$ cat config.mk
export PLATFORM = ihp-sg13g2
export DESIGN_NAME = dmem_arbiter
export DESIGN_NICKNAME = d
export VERILOG_FILES = /design/src/rtl/dmem_arbiter.sv
export SDC_FILE = /design/constraint.sdc
export NUM_CORES = 1
export LEC_CHECK = 0
export BUFFER_PORTS_ARGS = -buffer_cell sg13g2_buf_2
export CAP_MARGIN = 10
export CORE_UTILIZATION = 35
export CTS_CLUSTER_SIZE = 8
export DETAILED_ROUTE_END_ITERATION = 7
export GPL_TIMING_DRIVEN = 0
export HOLD_SLACK_MARGIN = 0.12
export PLACE_DENSITY_LB_ADDON = 0.08
export REMOVE_ABC_BUFFERS = 1
export SLEW_MARGIN = 10
export SYNTH_ARGS = -nofsm -noshare
export SYNTH_HDL_FRONTEND = slang
export SYNTH_SLANG_ARGS = --single-unit
$ cat constraint.sdc
create_clock -name clk -period 1.27 [get_ports clk]
set_clock_uncertainty 0.05 [all_clocks]
set_input_delay 0 -clock clk [delete_from_list [all_inputs] [get_ports clk]]
set_output_delay 0 -clock clk [all_outputs]
set_load 0.03 [all_outputs]
$ cat src/rtl/dmem_arbiter.sv
// dmem_arbiter: shares one single-port data memory between the pipeline's
// Memory stage (CPU) and a secondary requester (DMA: loader / debug port).
//
// The CPU normally has strict priority and is served combinationally in the
// same cycle. The DMA side uses a valid/ready handshake, and read data comes
// back registered with a one-cycle dma_rvalid pulse.
//
// Optional feature, macro DMEM_ARB_STARVE_EN:
//   defined   - a 4-bit starvation counter and a one-cycle FORCE state. After
//               STARVE_MAX consecutive refused DMA cycles, the DMA access is
//               granted once and the CPU is stalled for that one cycle.
//   undefined - strict CPU priority with no counter and no FORCE state.
//               cpu_stall is held at 0, and the DMA may starve.
module dmem_arbiter #(
    parameter int ADDR_W     = 32,
    parameter int DATA_W     = 32,
    parameter int STARVE_MAX = 4
) (
    input  logic              clk,
    input  logic              rst,
    input  logic              cpu_req,
    input  logic              cpu_we,
    input  logic [ADDR_W-1:0] cpu_addr,
    input  logic [DATA_W-1:0] cpu_wdata,
    output logic [DATA_W-1:0] cpu_rdata,
    output logic              cpu_stall,
    input  logic              dma_valid,
    input  logic              dma_we,
    input  logic [ADDR_W-1:0] dma_addr,
    input  logic [DATA_W-1:0] dma_wdata,
    output logic              dma_ready,
    output logic [DATA_W-1:0] dma_rdata,
    output logic              dma_rvalid,
    output logic              mem_we,
    output logic [ADDR_W-1:0] mem_addr,
    output logic [DATA_W-1:0] mem_wdata,
    input  logic [DATA_W-1:0] mem_rdata
);

    logic grant_cpu;
    logic grant_dma;
    logic force_grant;

`ifdef DMEM_ARB_STARVE_EN
    localparam logic [0:0] ST_NORMAL  = 1'b0;
    localparam logic [0:0] ST_FORCE   = 1'b1;
    localparam logic [3:0] STARVE_LIM = 4'(STARVE_MAX);

    logic [0:0] state;
    logic [3:0] starve_cnt;
    logic       refused;
    logic       starve_hit;

    // A forced DMA grant only happens when a DMA access is actually waiting.
    // With no DMA access pending, the FORCE cycle behaves like a NORMAL cycle.
    assign force_grant = rst && (state == ST_FORCE) && dma_valid;
    assign refused     = dma_valid && !dma_ready;
    assign starve_hit  = refused && ((starve_cnt + 4'd1) == STARVE_LIM);

    // FORCE lasts exactly one cycle. That keeps cpu_stall from ever being high
    // on two cycles in a row and hands priority straight back to the CPU.
    always_ff @(posedge clk) begin
        if (!rst) begin
            state <= ST_NORMAL;
        end else if (state == ST_FORCE) begin
            state <= ST_NORMAL;
        end else if (starve_hit) begin
            state <= ST_FORCE;
        end
    end

    // Counts consecutive refused DMA cycles. The count restarts whenever the
    // DMA is granted or the DMA access is withdrawn.
    always_ff @(posedge clk) begin
        if (!rst) begin
            starve_cnt <= '0;
        end else if (refused) begin
            starve_cnt <= starve_cnt + 4'd1;
        end else begin
            starve_cnt <= '0;
        end
    end
`else
    // Without the starvation guard the FORCE path does not exist.
    // STARVE_MAX is kept only so the parameter list is the same in both builds.
    logic unused_starve_max;
    assign force_grant       = 1'b0;
    assign unused_starve_max = ^STARVE_MAX;
`endif

    // Nobody owns the memory while reset is asserted.
    assign grant_cpu = rst && cpu_req && !force_grant;
    assign grant_dma = rst && dma_valid && (force_grant || !cpu_req);

    // Memory port mux and handshake outputs. When there is no owner the
    // memory port is driven to all zeros.
    always_comb begin
        mem_we    = 1'b0;
        mem_addr  = '0;
        mem_wdata = '0;
        cpu_rdata = '0;
        if (grant_cpu) begin
            mem_we    = cpu_we;
            mem_addr  = cpu_addr;
            mem_wdata = cpu_wdata;
            cpu_rdata = mem_rdata;
        end else if (grant_dma) begin
            mem_we    = dma_we;
            mem_addr  = dma_addr;
            mem_wdata = dma_wdata;
        end
        dma_ready = grant_dma;
        cpu_stall = force_grant && cpu_req;
    end

    // DMA read data is captured at the edge that ends the grant cycle.
    // dma_rdata keeps its last value between pulses, and reset drops any
    // pending pulse.
    always_ff @(posedge clk) begin
        if (!rst) begin
            dma_rvalid <= 1'b0;
            dma_rdata  <= '0;
        end else begin
            dma_rvalid <= grant_dma && !dma_we;
            if (grant_dma && !dma_we) begin
                dma_rdata <= mem_rdata;
            end
        end
    end

endmodule

## After elaboration in Yosys (flattened, before gate mapping)

Index checks and enable logic that the tools add are counted.

- Word-level logic and storage cells: 15
- Output and inout port bits: 132
- Flip-flop bits (word level): 33
- Input bits: 166

- Reduce and logical (&&, ||, !) cells: 6
- Mux-type cells: 7

Operators by type and width:

| operator | count |
|---|---|
| $mux 32 | 5 |
| $logic_and 1x1->1 | 4 |
| $logic_not 1->1 | 2 |
| $mux 1 | 2 |

## Logic depth before layout (Yosys ltp)

Gate-level depths: netlist of run 1.

- Word-level depth: 4
- Gate-level depth with buffers: 6
- Depth with buffers taken out: 3

## Worst setup path after synthesis of run 1

No wires, ideal clock.

- Path type: input-to-reg
- Start: input port dma_valid
- End: register dma_rdata[0]
- Arrival time: 0.574 ns
- Buffers on the path: 3
- Cell stages on the path: 6
- Data required time: 1.098 ns
- Library setup time: 0.122 ns
- Slack: 0.525 ns
- Path through: buf_8 -> nor2b_2 -> nor2b_2 -> buf_8 -> buf_16 -> mux2_1

- Longest elaborated chain between the ends: 3

Ends and longest elaborated chain:

| what | line | RTL |
|---|---|---|
| start: declaration | 27 | `input logic dma_valid,` |
| $logic_and 1x1->1 (2 in series) | 93 | `assign grant_dma = rst && dma_valid && (force_grant \|\| !cpu_req);` |
| $logic_and 1x1->1 | 125 | `if (grant_dma && !dma_we) begin` |
| end signal: assignment | 126 | `dma_rdata <= mem_rdata;` |
| end: declaration | 32 | `output logic [DATA_W-1:0] dma_rdata,` |

No other way between the ends.
A chain may end at the register's enable or synchronous reset.

## Worst setup path after layout of run 1

- Start: input port cpu_req
- End: register dma_rdata[17]

- Longest elaborated chain between the ends: 3

Ends and longest elaborated chain:

| what | line | RTL |
|---|---|---|
| start: declaration | 21 | `input logic cpu_req,` |
| $logic_not 1->1 | 93 |  |
| $logic_and 1x1->1 | 93 |  |
| $logic_and 1x1->1 | 125 |  |

No other way between the ends.

==> qor_table.md, run 1 <==
| Item | Reported |
| --- | --- |
| Switching power as a share of total power | 25.7% |
| Required time of the critical path | 1.32 ns |
| Chip width | 162 um |
| Psw | 766 uW |
| Buffers from clock root to sink, at most | 2 |
| Library cells used by synthesis | 13 |
| # H-tree levels | 3 |
| Via count of the first global-routing pass | 4151 |
| Worst-Skew Late Latency | 0.22 ns |
| RSZ-0062 raised after global routing | false |
| Post-synthesis cell area | 5600 um^2 |
| Setup CP Type | input port to register |
| Power per standard cell area | 325 nW/um^2 |
| Wire length per cell | 25.7 um |
| RePlAce Congestion | 0.547 |
| Share of power burned in registers | 48.8% |
| Register bit total from synthesis | 33 |
| Maximum number of pins on one net before global-route repair | 9 |
| Clock tree sinks | 33 |
| Endpoint of the most critical register-to-register path | dma_rdata[28] |
| Master of the slowest instance on the critical path | sg13g2_nor2b_2 |
| Number of nets in the layout | 967 |
| Arrival time worst endpoint | 1.24 ns |
| Combinational group share of total power | 33.1% |
| Count of final max-slew check failures | 0 |
| Worst R2R Setup Slack | 0.72 ns |
| Diode count | 0 |
| Reg-to-reg critical path startpoint | dma_rdata[28] |
| Global-route wire length before repair | 29.7 mm |
| Buffering stage count on the worst path with inverters included | 6 |
| Peak ir drop on the vdd network | 3.73 mV |
| Critical path's top delay family | buffers and inverters |
| Count of nets left with antenna violations after detail routing | 0 |
| Share of the clock period used by the worst path | 93.1% |
| Final Setup Violations | 0 |
| Root buffer selected by CTS | sg13g2_buf_4 |
| Pre-antenna DRT Iters | 4 |
| Residual overflow from global routing | 0 |
| Core Area | 15700 um^2 |
| Clock Power Share | 18.1% |
| Outcome | finished, final reports clean |
| Pleak | 0.475 uW |
| Initial standard-cell utilization of the core | 35.6% |
| Instance count along the most critical hold path | 4 |
| Syn. warnings | 1 |
| Wire length reported by the detailed router | 20.7 mm |
| Total negative slack | 0 ns |
| Via Count | 3998 |
| Sort of element at the end of the critical path | register |
| Global Route Usage Sum | 10.1% |
| Antenna violations before repair | 0 |
| Inst Count DP | 758 |
| Critical-path maximum fanout | 8 |
| Setup crit start kind | input port |
| CTS tree | done |
| Clock buffers created by TritonCTS | 9 |
| Slew of the pin with the lowest slew margin | 0.176 ns |
| Internal power | 2220 uW |
| DRC violations left | 0 |
| Synthesized area per cell | 13.7 um^2 |
| Most common cell after layout, fill and taps aside | sg13g2_buf_2 |
| Cells after synthesis | 410 |
| Most frequent cells in the layout | sg13g2_buf_2 (301), sg13g2_nor2b_1 (131), sg13g2_and2_1 (97), sg13g2_a22oi_1 (65), sg13g2_buf_1 (55) |
| Fraction of final layout cells with drive strength greater than 1 | 39.5% |
| Die height | 162 um |
| Worst hold endpoint | dma_rdata[11] |
| Number of I/O pins | 298 |
| Area of the die | 26100 um^2 |
| Class of the tightest hold or removal check | input port to register |
| Number of hold violations in the final report | 0 |
| Starting DRT DRC Count | 179 |
| Launch instance of the worst min-delay path | rst |
| IO buf count | 296 |
| Final Core Density | 58.4% |
| Top achievable clock speed | 846 MHz |
| Share of the yosys chip area belonging to registers | 28.9% |
| CP peak stage delay | 0.20 ns |
| Maximum capacitance violations | 0 |
| Via-to-Cell Ratio | 4.96 |
| Max-slew headroom | 93.0% |
| Critical Path, Cell by Cell | buf_2, buf_1, buf_1, buf_1, nor2b_2, nor2b_2, buf_8, buf_4, mux2_1 |
| Clock slew seen by the registers of the worst setup and hold paths | 0.04 ns |
| Min cycle time layout | 1.18 ns |
| Max-fanout violation count | 0 |
| Top cell by count, worst path | sg13g2_buf_1 |
| Worst hold margin | 0.191 ns |
| Cell row count | 33 |
| Well-tap cell count | 0 |
| Final Non-Filler Cells | 806 |
| Area added between synthesis and finish | 64.2% |
| PnR Total Power | 2990 uW |
| Detailed-placement wirelength estimate | 17.6 mm |
| R2R depth | 2 |
-- registers in the layout, indices dropped and copies added (netlist names) --
signal and count:
dma_rdata 32, dma_rvalid 1
-- Yosys cell counts (all sizes together) --
cell type,number,share of area [%]
a22oi,65,13
and2,98,16
buf,47,10
dfrbpq,33,29
mux2,32,10
nor2b,133,22
tiehi,1,0.13
tielo,1,0.13
-- power groups by stage --
stage | sequential (uW) | combinational (uW) | clock [uW]
2_1_floorplan | 1500 | 413 | 0
3_3_place_gp | 1470 | 873 | 0
3_5_place_dp | 1470 | 910 | 0
4_1_cts | 1460 | 979 | 563
5_1_grt | 1460 | 1060 | 610
6_report | 1460 | 988 | 541
-- repair_timing --
| action | CTS | global route |
|---|---|---|
| endpoints found under the hold margin | 33 | 1 |
| resized for setup | 14 | 4 |
| setup buffers | 2 | 0 |
| setup endpoints to repair | 46 | 33 |
| hold buffers | 33 | 1 |
-- routing by layer --
layer   GRT usage, %  part of all wire [%]  wire length (um)
Metal2          23.6                    49             10200
Metal3          17.4                    49             10100
Metal4             0                   1.6               338
Metal5             0                     0                 0
-- area by class of cell --
class / count / area [um^2]
fillers: 919 / 6550
repair buffers: 395 / 3780
multi-input cells: 328 / 3390
flip-flops and latches: 33 / 1620
tie cells: 34 / 247
clock buffers: 9 / 131
clock inverters: 7 / 38.1
-- worst register-to-register path: cells and delay by family (launching register included) --
family           cells  stage delay [ns]
flip-flops           1             0.19
AND/OR/NAND/NOR      1             0.09
multiplexers         1             0.10
-- logic make-up after synthesis --
family / Yosys count / share of synthesized area (%)
other: 2 / 0.259
AO/OA/AOI/OAI: 65 / 12.6
buffers and inverters: 47 / 10.4
multiplexers: 32 / 10.4
flip-flops: 33 / 28.9
AND/OR/NAND/NOR: 231 / 37.5
-- per-stage QoR --
step	cell area, um^2	setup slack, ns
after global placement	7940	-0.858
after floorplan	5250	0.181
final	9200	0.0878
after CTS	9180	-0.0471
after global routing	9200	0.0159
after detailed placement	8430	-0.760
-- worst max-delay path by stage --
stage | from | to | slack [ns] | cells after the start
global route | cpu_req | dma_rdata[17] | 0.02 | 9
floorplan | dma_valid | dma_rdata[0] | 0.18 | 3
finish | cpu_req | dma_rdata[17] | 0.09 | 9
global placement | cpu_req | dma_rdata[21] | -0.86 | 4
CTS | dma_valid | dma_rdata[17] | -0.05 | 10
detailed placement | dma_valid | dma_rdata[17] | -0.76 | 11
(Power assumes the default switching activity.)
==> run 2, diff against run 1 <==
--- a/config.mk
+++ b/config.mk
@@ -14,6 +14,7 @@
 export HOLD_SLACK_MARGIN = 0.12
 export PLACE_DENSITY_LB_ADDON = 0.08
 export REMOVE_ABC_BUFFERS = 1
+export SETUP_SLACK_MARGIN = 0.2
 export SLEW_MARGIN = 10
 export SYNTH_ARGS = -nofsm -noshare
 export SYNTH_HDL_FRONTEND = slang
==> run 2 against run 1 <==
- highest routed layer unchanged
- clock power barely moved
- critical path type unchanged
- fmax increased by 16%
- routed wire length rose by 0.39%
==> qor_table.md, run 2 (synthesis gave the netlist of run 1 again) <==
| Item | Reported | Change |
| --- | --- | --- |
| Top achievable clock speed | 977 MHz | +16% |
| Routed Metal2 length | 10.3 mm | +1.1% |
| Number of hold violations in the final report | 0 | unchanged |
| Clock slew seen by the registers of the worst setup and hold paths | 0.04 ns | about the same |
| Final Setup Violations | 0 | unchanged |
| Area of the die | 26100 um^2 | unchanged |
| Diode count | 0 | unchanged |
| Outcome | finished, final reports clean |  |
| Maximum number of pins on one net before global-route repair | 9 | unchanged |
| Antenna violations before repair | 0 | unchanged |
| Buffering stage count on the worst path with inverters included | 8 | +2 |
| Arrival time worst endpoint | 1.07 ns | -0.17 ns |
| Root buffer selected by CTS | sg13g2_buf_4 |  |
| Die height | 162 um | unchanged |
| Psw | 767 uW | +0.15% |
| Global Route Usage Sum | 10.1% | +0.034 points |
| Setup crit start kind | input port |  |
| Core Area | 15700 um^2 | unchanged |
| Metal3 routed WL | 10.1 mm | -0.29% |
| Critical-path maximum fanout | 8 | unchanged |
| Largest registers in the final layout | dma_rdata x32, dma_rvalid x1 |  |
| Cell row count | 33 | unchanged |
| Top cell by count, worst path | sg13g2_buf_8 |  |
| Detailed-placement wirelength estimate | 17.6 mm | unchanged |
| # H-tree levels | 3 | unchanged |
| Highest layer used for signal routing | Metal4 |  |
| Worst-Skew Late Latency | 0.21 ns | about the same |
| CTS tree | done |  |
| Setup CP Type | input port to register |  |
| Worst hold margin | 0.179 ns | -0.0121 ns |
| Required time of the critical path | 1.32 ns | about the same |
| Area added between synthesis and finish | 67.4% |  |
| Share of power burned in registers | 48.3% | -0.5 points |
| Residual overflow from global routing | 0 | unchanged |
| Maximum capacitance violations | 0 | unchanged |
| Share of the clock period used by the worst path | 80.6% | -13 points |
| Critical Path, Cell by Cell | buf_2, buf_4, buf_8, buf_4, buf_8, nor2b_2, nor2b_2, buf_8, buf_8, buf_8, mux2_1 |  |
| Pleak | 0.471 uW | -0.83% |
| Final Instance Area | 9380 um^2 | +2.0% |
| Post-CTS setup buffers | 0 | -2 |
| Fraction of final layout cells with drive strength greater than 1 | 41.3% | +1.8 points |
| Initial standard-cell utilization of the core | 35.6% | unchanged |
| Buffers from clock root to sink, at most | 2 | unchanged |
| Via-to-Cell Ratio | 4.91 | -0.97% |
| Largest register FFs | 32 | unchanged |
| Total negative slack | 0 ns | unchanged |
| Count of final max-slew check failures | 0 | unchanged |
| Number of nets in the layout | 968 | +0.10% |
| Pre-antenna DRT Iters | 4 | unchanged |
| PnR Total Power | 3010 uW | +0.90% |
| Via count of the first global-routing pass | 4151 | unchanged |
| Count of nets left with antenna violations after detail routing | 0 | unchanged |
| Critical path's top delay family | buffers and inverters |  |
| Largest reg by FF count | dma_rdata |  |
| Peak ir drop on the vdd network | 3.73 mV | about the same |
| Power per standard cell area | 321 nW/um^2 | -1.0% |
| Post-place setup slack | -0.760 ns | unchanged |
| Wire length reported by the detailed router | 20.8 mm | +0.39% |
| Most frequent cells in the layout | sg13g2_buf_2 (302), sg13g2_nor2b_1 (131), sg13g2_and2_1 (98), sg13g2_a22oi_1 (65), sg13g2_buf_1 (41) |  |
| Class of the tightest hold or removal check | input port to register |  |
| Number of filler cells placed in the layout | 903 | -1.7% |
| Master of the slowest instance on the critical path | sg13g2_mux2_1 |  |
| Min cycle time layout | 1.02 ns | -0.159 ns |
| Starting DRT DRC Count | 184 | +2.8% |
| RePlAce Congestion | 0.547 | unchanged |
| Internal power | 2240 uW | +1.2% |
| Max-fanout violation count | 0 | unchanged |
| Most common cell after layout, fill and taps aside | sg13g2_buf_2 |  |
| Sort of element at the end of the critical path | register |  |
| Switching power as a share of total power | 25.5% | -0.19 points |
| Via Count | 3964 | -0.85% |
| Max-slew headroom | 93.0% | about the same |
| Slew of the pin with the lowest slew margin | 0.176 ns | -0.000198 ns |
| Wire length per cell | 25.8 um | +0.27% |
| Global-route wire length before repair | 29.8 mm | +0.34% |
| Number of I/O pins | 298 | unchanged |
| DRC violations left | 0 | unchanged |
| Clock tree sinks | 33 | unchanged |
| Post-Place Cell Area | 8430 um^2 | unchanged |
| RSZ-0062 raised after global routing | true |  |
| Final critical-path setup slack | 0.247 ns | +0.159 ns |
| Metal4 WL post-DR | 336 um | -0.59% |
| IO buf count | 296 | unchanged |
| Clock Power Share | 17.8% | -0.3 points |
| Combinational group share of total power | 33.8% | +0.7 points |
| Well-tap cell count | 0 | unchanged |
| Clock buffers created by TritonCTS | 9 | unchanged |
| CP peak stage delay | 0.16 ns | -0.04 ns |
| Chip width | 162 um | unchanged |
==> run 2: changes by cell type in the layout (fill, tap and decap cells not counted) <==
cell	change
sg13g2_buf_2	+1
sg13g2_and2_2	-1
sg13g2_buf_4	+7
sg13g2_buf_8	+8
sg13g2_dlygate4sd3_1	-1
sg13g2_and2_1	+1
sg13g2_buf_1	-14
==> run 2: worst paths after layout <==
| path | start | end | slack [ns] | cells past startpoint |
|---|---|---|---|---|
| hold / removal | rst | dma_rdata[7] | 0.18 | 5 |
| setup / recovery | dma_valid | dma_rdata[17] | 0.25 | 11 |
| setup reg to reg | dma_rdata[28] | dma_rdata[28] | 0.72 | 2 |
| hold reg to reg | dma_rdata[27] | dma_rdata[27] | 0.33 | 2 |
==> run 2: area by class of cell <==
class / count / area (um^2) / share of cell area [%]
tie: 34 / 247 / 2.63
clock inverter: 7 / 38.1 / 0.406
clock buffer: 9 / 131 / 1.39
timing repair buffer: 396 / 3960 / 42.2
multi-input combinational: 328 / 3390 / 36.2
sequential: 33 / 1620 / 17.2
==> run 2: through the flow <==
step,utilization (%),cells
floorplan,-,395
global placement,50.4,691
detailed placement,53.5,758
CTS,59.1,807
global route,59.6,807
finish,59.6,807
==> run 2: repair_timing <==
| action | in CTS | in global routing |
|---|---|---|
| setup endpoints to repair | 78 | 47 |
| gates resized for setup | 39 | 14 |
| hold endpoints to repair | 33 | 0 |
| hold buffers | 33 | 0 |
==> run 2: routing by layer <==
metal	track usage (%)	vias to the layer above
Metal5	0	-
Metal4	0	0
Metal3	17.2	55
Metal2	23.9	1763
Metal1	-	2146
==> run 2: power by group through the flow <==
| stage | sequential, uW | clock (uW) | combinational, uW |
|---|---|---|---|
| floorplan | 1500 | 0 | 413 |
| global placement | 1470 | 0 | 873 |
| detailed placement | 1470 | 0 | 910 |
| CTS | 1460 | 563 | 1000 |
| global route | 1460 | 610 | 1090 |
| finish | 1460 | 538 | 1020 |
==> run 2: worst min-delay path: stages <==
cell and delay [ns]:
sg13g2_buf_2 0.07, sg13g2_buf_4 0.09, sg13g2_buf_8 0.08, sg13g2_and2_1 0.07, sg13g2_mux2_1 0.10
==> run 3, diff against run 2 <==
--- a/config.mk
+++ b/config.mk
@@ -5,6 +5,7 @@
 export SDC_FILE = /design/constraint.sdc
 export NUM_CORES = 1
 export LEC_CHECK = 0
+export ABC_AREA = 1
 export BUFFER_PORTS_ARGS = -buffer_cell sg13g2_buf_2
 export CAP_MARGIN = 10
 export CORE_UTILIZATION = 35
==> constraint.sdc (replaced) <==
create_clock -name clk -period 1.1 [get_ports clk]
set_clock_uncertainty 0.05 [all_clocks]
set_input_delay 0 -clock clk [delete_from_list [all_inputs] [get_ports clk]]
set_output_delay 0 -clock clk [all_outputs]
set_load 0.03 [all_outputs]
==> run 3 against run 2 <==
- largest power group unchanged
- final area is 8.2% higher
- register-to-register slack got worse by 0.18 ns
- die area is 9.7% lower
- sequential share of layout area fell by 1.3 points
- clock power is 18% higher
- total power is 18% higher
- global-route usage is 2.3 points higher
- worst setup slack lost 0.13 ns
- critical path depth rose by 2
- non-clock buffer count is 6 higher
- routed wire length up 12%
==> qor_table.md, run 3 <==
| Item | Reported | Change |
| --- | --- | --- |
| Syn. warnings | 1 | unchanged |
| # H-tree levels | 3 | unchanged |
| Post-Place Cell Area | 7890 um^2 | -6.3% |
| Total negative slack | 0 ns | unchanged |
| Max-slew headroom | 92.3% | -0.66 points |
| Critical-path maximum fanout | 8 | unchanged |
| Top cells by area in the synthesized netlist | sg13g2_dfrbpq_1 (33%), sg13g2_nand2_1 (14%), sg13g2_o21ai_1 (12%) |  |
| Initial standard-cell utilization of the core | 36.7% | +1.1 points |
| Largest area contributor in the synthesized netlist | sg13g2_dfrbpq_1 |  |
| Well-tap cell count | 0 | unchanged |
| Post-synthesis cell area | 4910 um^2 | -12% |
| Via Count | 4381 | +11% |
| Cell row count | 30 | -9.1% |
| Register bit total from synthesis | 33 | unchanged |
| Largest reg by FF count | dma_rdata |  |
| Largest register FFs | 32 | unchanged |
| Number of nets in the layout | 1040 | +7.4% |
| Share of the yosys chip area belonging to registers | 32.9% | +4.0 points |
| Maximum capacitance violations | 0 | unchanged |
| Count of final max-slew check failures | 0 | unchanged |
| Largest registers in the final layout | dma_rdata x32, dma_rvalid x1 |  |
| Top cells by instance count after synthesis | sg13g2_inv_1 (100), sg13g2_nand2_1 (98), sg13g2_o21ai_1 (65) |  |
| Pre-antenna DRT Iters | 5 | +1 |
| Final critical-path setup slack | 0.113 ns | -0.134 ns |
| Wire length per cell | 26.6 um | +3.1% |
| Root buffer selected by CTS | sg13g2_buf_4 |  |
| Die height | 153 um | -5.0% |
| Residual overflow from global routing | 0 | unchanged |
| Starting DRT DRC Count | 354 | +92% |
| Power per standard cell area | 350 nW/um^2 | +9.0% |
| Arrival time worst endpoint | 1.04 ns | -0.03 ns |
| Cell with the most instances after synthesis | sg13g2_inv_1 |  |
| RSZ-0062 raised after global routing | true |  |
| Synthesized area per cell | 10.6 um^2 | -22% |
| Master of the slowest instance on the critical path | sg13g2_buf_8 |  |
| Number of hold violations in the final report | 0 | unchanged |
| Chip width | 153 um | -5.0% |
| Share of the clock period used by the worst path | 89.7% |  |
| Global-route wire length before repair | 32.1 mm | +7.6% |
| Clock buffers created by TritonCTS | 9 | unchanged |
| DRC violations left | 0 | unchanged |
| Maximum number of pins on one net before global-route repair | 9 | unchanged |
| Core Area | 13400 um^2 | -15% |
| CP peak stage delay | 0.13 ns | -0.03 ns |
| Via-to-Cell Ratio | 4.98 | +1.5% |
| Top cell by count, worst path | sg13g2_buf_16 |  |
| Count of nets left with antenna violations after detail routing | 0 | unchanged |
| Portion of synthesized cell area occupied by the leading cell type | 32.9% | +4.0 points |
| Max-fanout violation count | 0 | unchanged |
| Setup CP Type | input port to register |  |
| CTS tree | done |  |
| Final Instance Area | 10100 um^2 | +8.2% |
| Peak ir drop on the vdd network | 5.60 mV | +50% |
| Setup crit start kind | input port |  |
| Reg-to-reg critical path startpoint | dma_rdata[10] |  |
| Library cells used by synthesis | 16 | +3 |
| Worst-Skew Late Latency | 0.22 ns | about the same |
| IO buf count | 296 | unchanged |
| Pleak | 0.308 uW | -35% |
| Buffers from clock root to sink, at most | 2 | unchanged |
| RePlAce Congestion | 0.577 | +5.6% |
| Post-place setup slack | -0.678 ns | +0.0826 ns |
| Wire length reported by the detailed router | 23.4 mm | +12% |
| Fraction of final layout cells with drive strength greater than 1 | 47.8% | +6.5 points |
| Critical Path, Cell by Cell | buf_16, buf_16, buf_16, buf_16, nand2_2, nor2b_2, buf_8, buf_16, nand2_2, buf_8, buf_16, nand2b_1, nor2b_2 |  |
| Most common cell after layout, fill and taps aside | sg13g2_buf_2 |  |
| Area of the die | 23600 um^2 | -9.7% |
| Most frequent cells in the layout | sg13g2_buf_2 (293), sg13g2_inv_1 (107), sg13g2_o21ai_1 (65), sg13g2_nand2_1 (52), sg13g2_nand2_2 (48) |  |
| Global Route Usage Sum | 12.5% | +2.3 points |
| Cells after synthesis | 462 | +13% |
| Diode count | 0 | unchanged |
| Final Setup Violations | 0 | unchanged |
| Top achievable clock speed | 1010 MHz |  |
| Launch instance of the worst min-delay path | dma_we |  |
| Antenna violations before repair | 0 | unchanged |
| Class of the tightest hold or removal check | input port to register |  |
| Via count of the first global-routing pass | 4141 | -0.24% |
| Sort of element at the end of the critical path | register |  |
| Min cycle time layout | 0.987 ns |  |
| Number of I/O pins | 298 | unchanged |
| Prevailing post-synth register cell | sg13g2_dfrbpq_1 |  |
| Clock tree sinks | 33 | unchanged |
| Outcome | finished, final reports clean |  |
| Slew of the pin with the lowest slew margin | 0.192 ns | +0.0166 ns |
| Detailed-placement wirelength estimate | 18.3 mm | +4.3% |
| Required time of the critical path | 1.15 ns | -0.17 ns |
| Crit path launch | rst |  |
| Area added between synthesis and finish | 107% |  |
| Clock slew seen by the registers of the worst setup and hold paths | 0.04 ns | about the same |
[run 3: cell type report]
type	count	area, um^2
multi-input cells	294	2660
tie cells	34	247
clock inverters	7	38.1
repair buffers	402	4910
fillers	628	3240
inverters	100	544
flip-flops and latches	33	1620
clock buffers	9	131
[run 3: critical path: cells and delay by family]
family / cells / cell delay [ns]
AND/OR/NAND/NOR: 5 / 0.40
buffers and inverters: 8 / 0.63
[run 3: routing by layer]
metal / GRT usage (%) / wire (um) / up-vias
Metal5: 0 / 37 / -
Metal2: 34.5 / 13200 / 2010
Metal4: 0 / 1360 / 4
Metal1: - / - / 2191
Metal3: 17.4 / 8790 / 176
[run 3: final timing paths]
path | endpoint | slack [ns] | depth (start not counted)
hold reg to reg | dma_rdata[9] | 0.30 | 2
setup reg to reg | dma_rdata[10] | 0.54 | 2
hold / removal | dma_rdata[28] | 0.15 | 6
setup / recovery | dma_rdata[25] | 0.11 | 13
[run 3: stage by stage]
step	cells	hold WS [ns]	utilization, %	power, uW
finish	879	0.154	75.8	3550
CTS	866	0.178	72.1	3460
global route	879	0.166	75.8	3700
floorplan	461	0.0358	-	2150
detailed placement	807	0.189	59.0	2610
global placement	757	0.185	56.2	2590
[run 3: where the power goes]
part	internal (uW)	switching (uW)	total (uW)
clock network	319	318	637
registers	1670	11.9	1680
logic	621	615	1240
total	2610	945	3550
[run 3: logic make-up after synthesis]
kind of cell           synth area share (%)
buffers and inverters                  17.2
AND/OR/NAND/NOR                        37.6
other                                 0.295
AO/OA/AOI/OAI                          12.0
flip-flops                             32.9
[run 3: what timing repair did]
action,CTS,global route
hold buffers,33,0
pin swaps,2,4
endpoints found under the setup margin,131,115
resized for setup,148,61
hold endpoints to repair,32,0
setup buffers,10,13
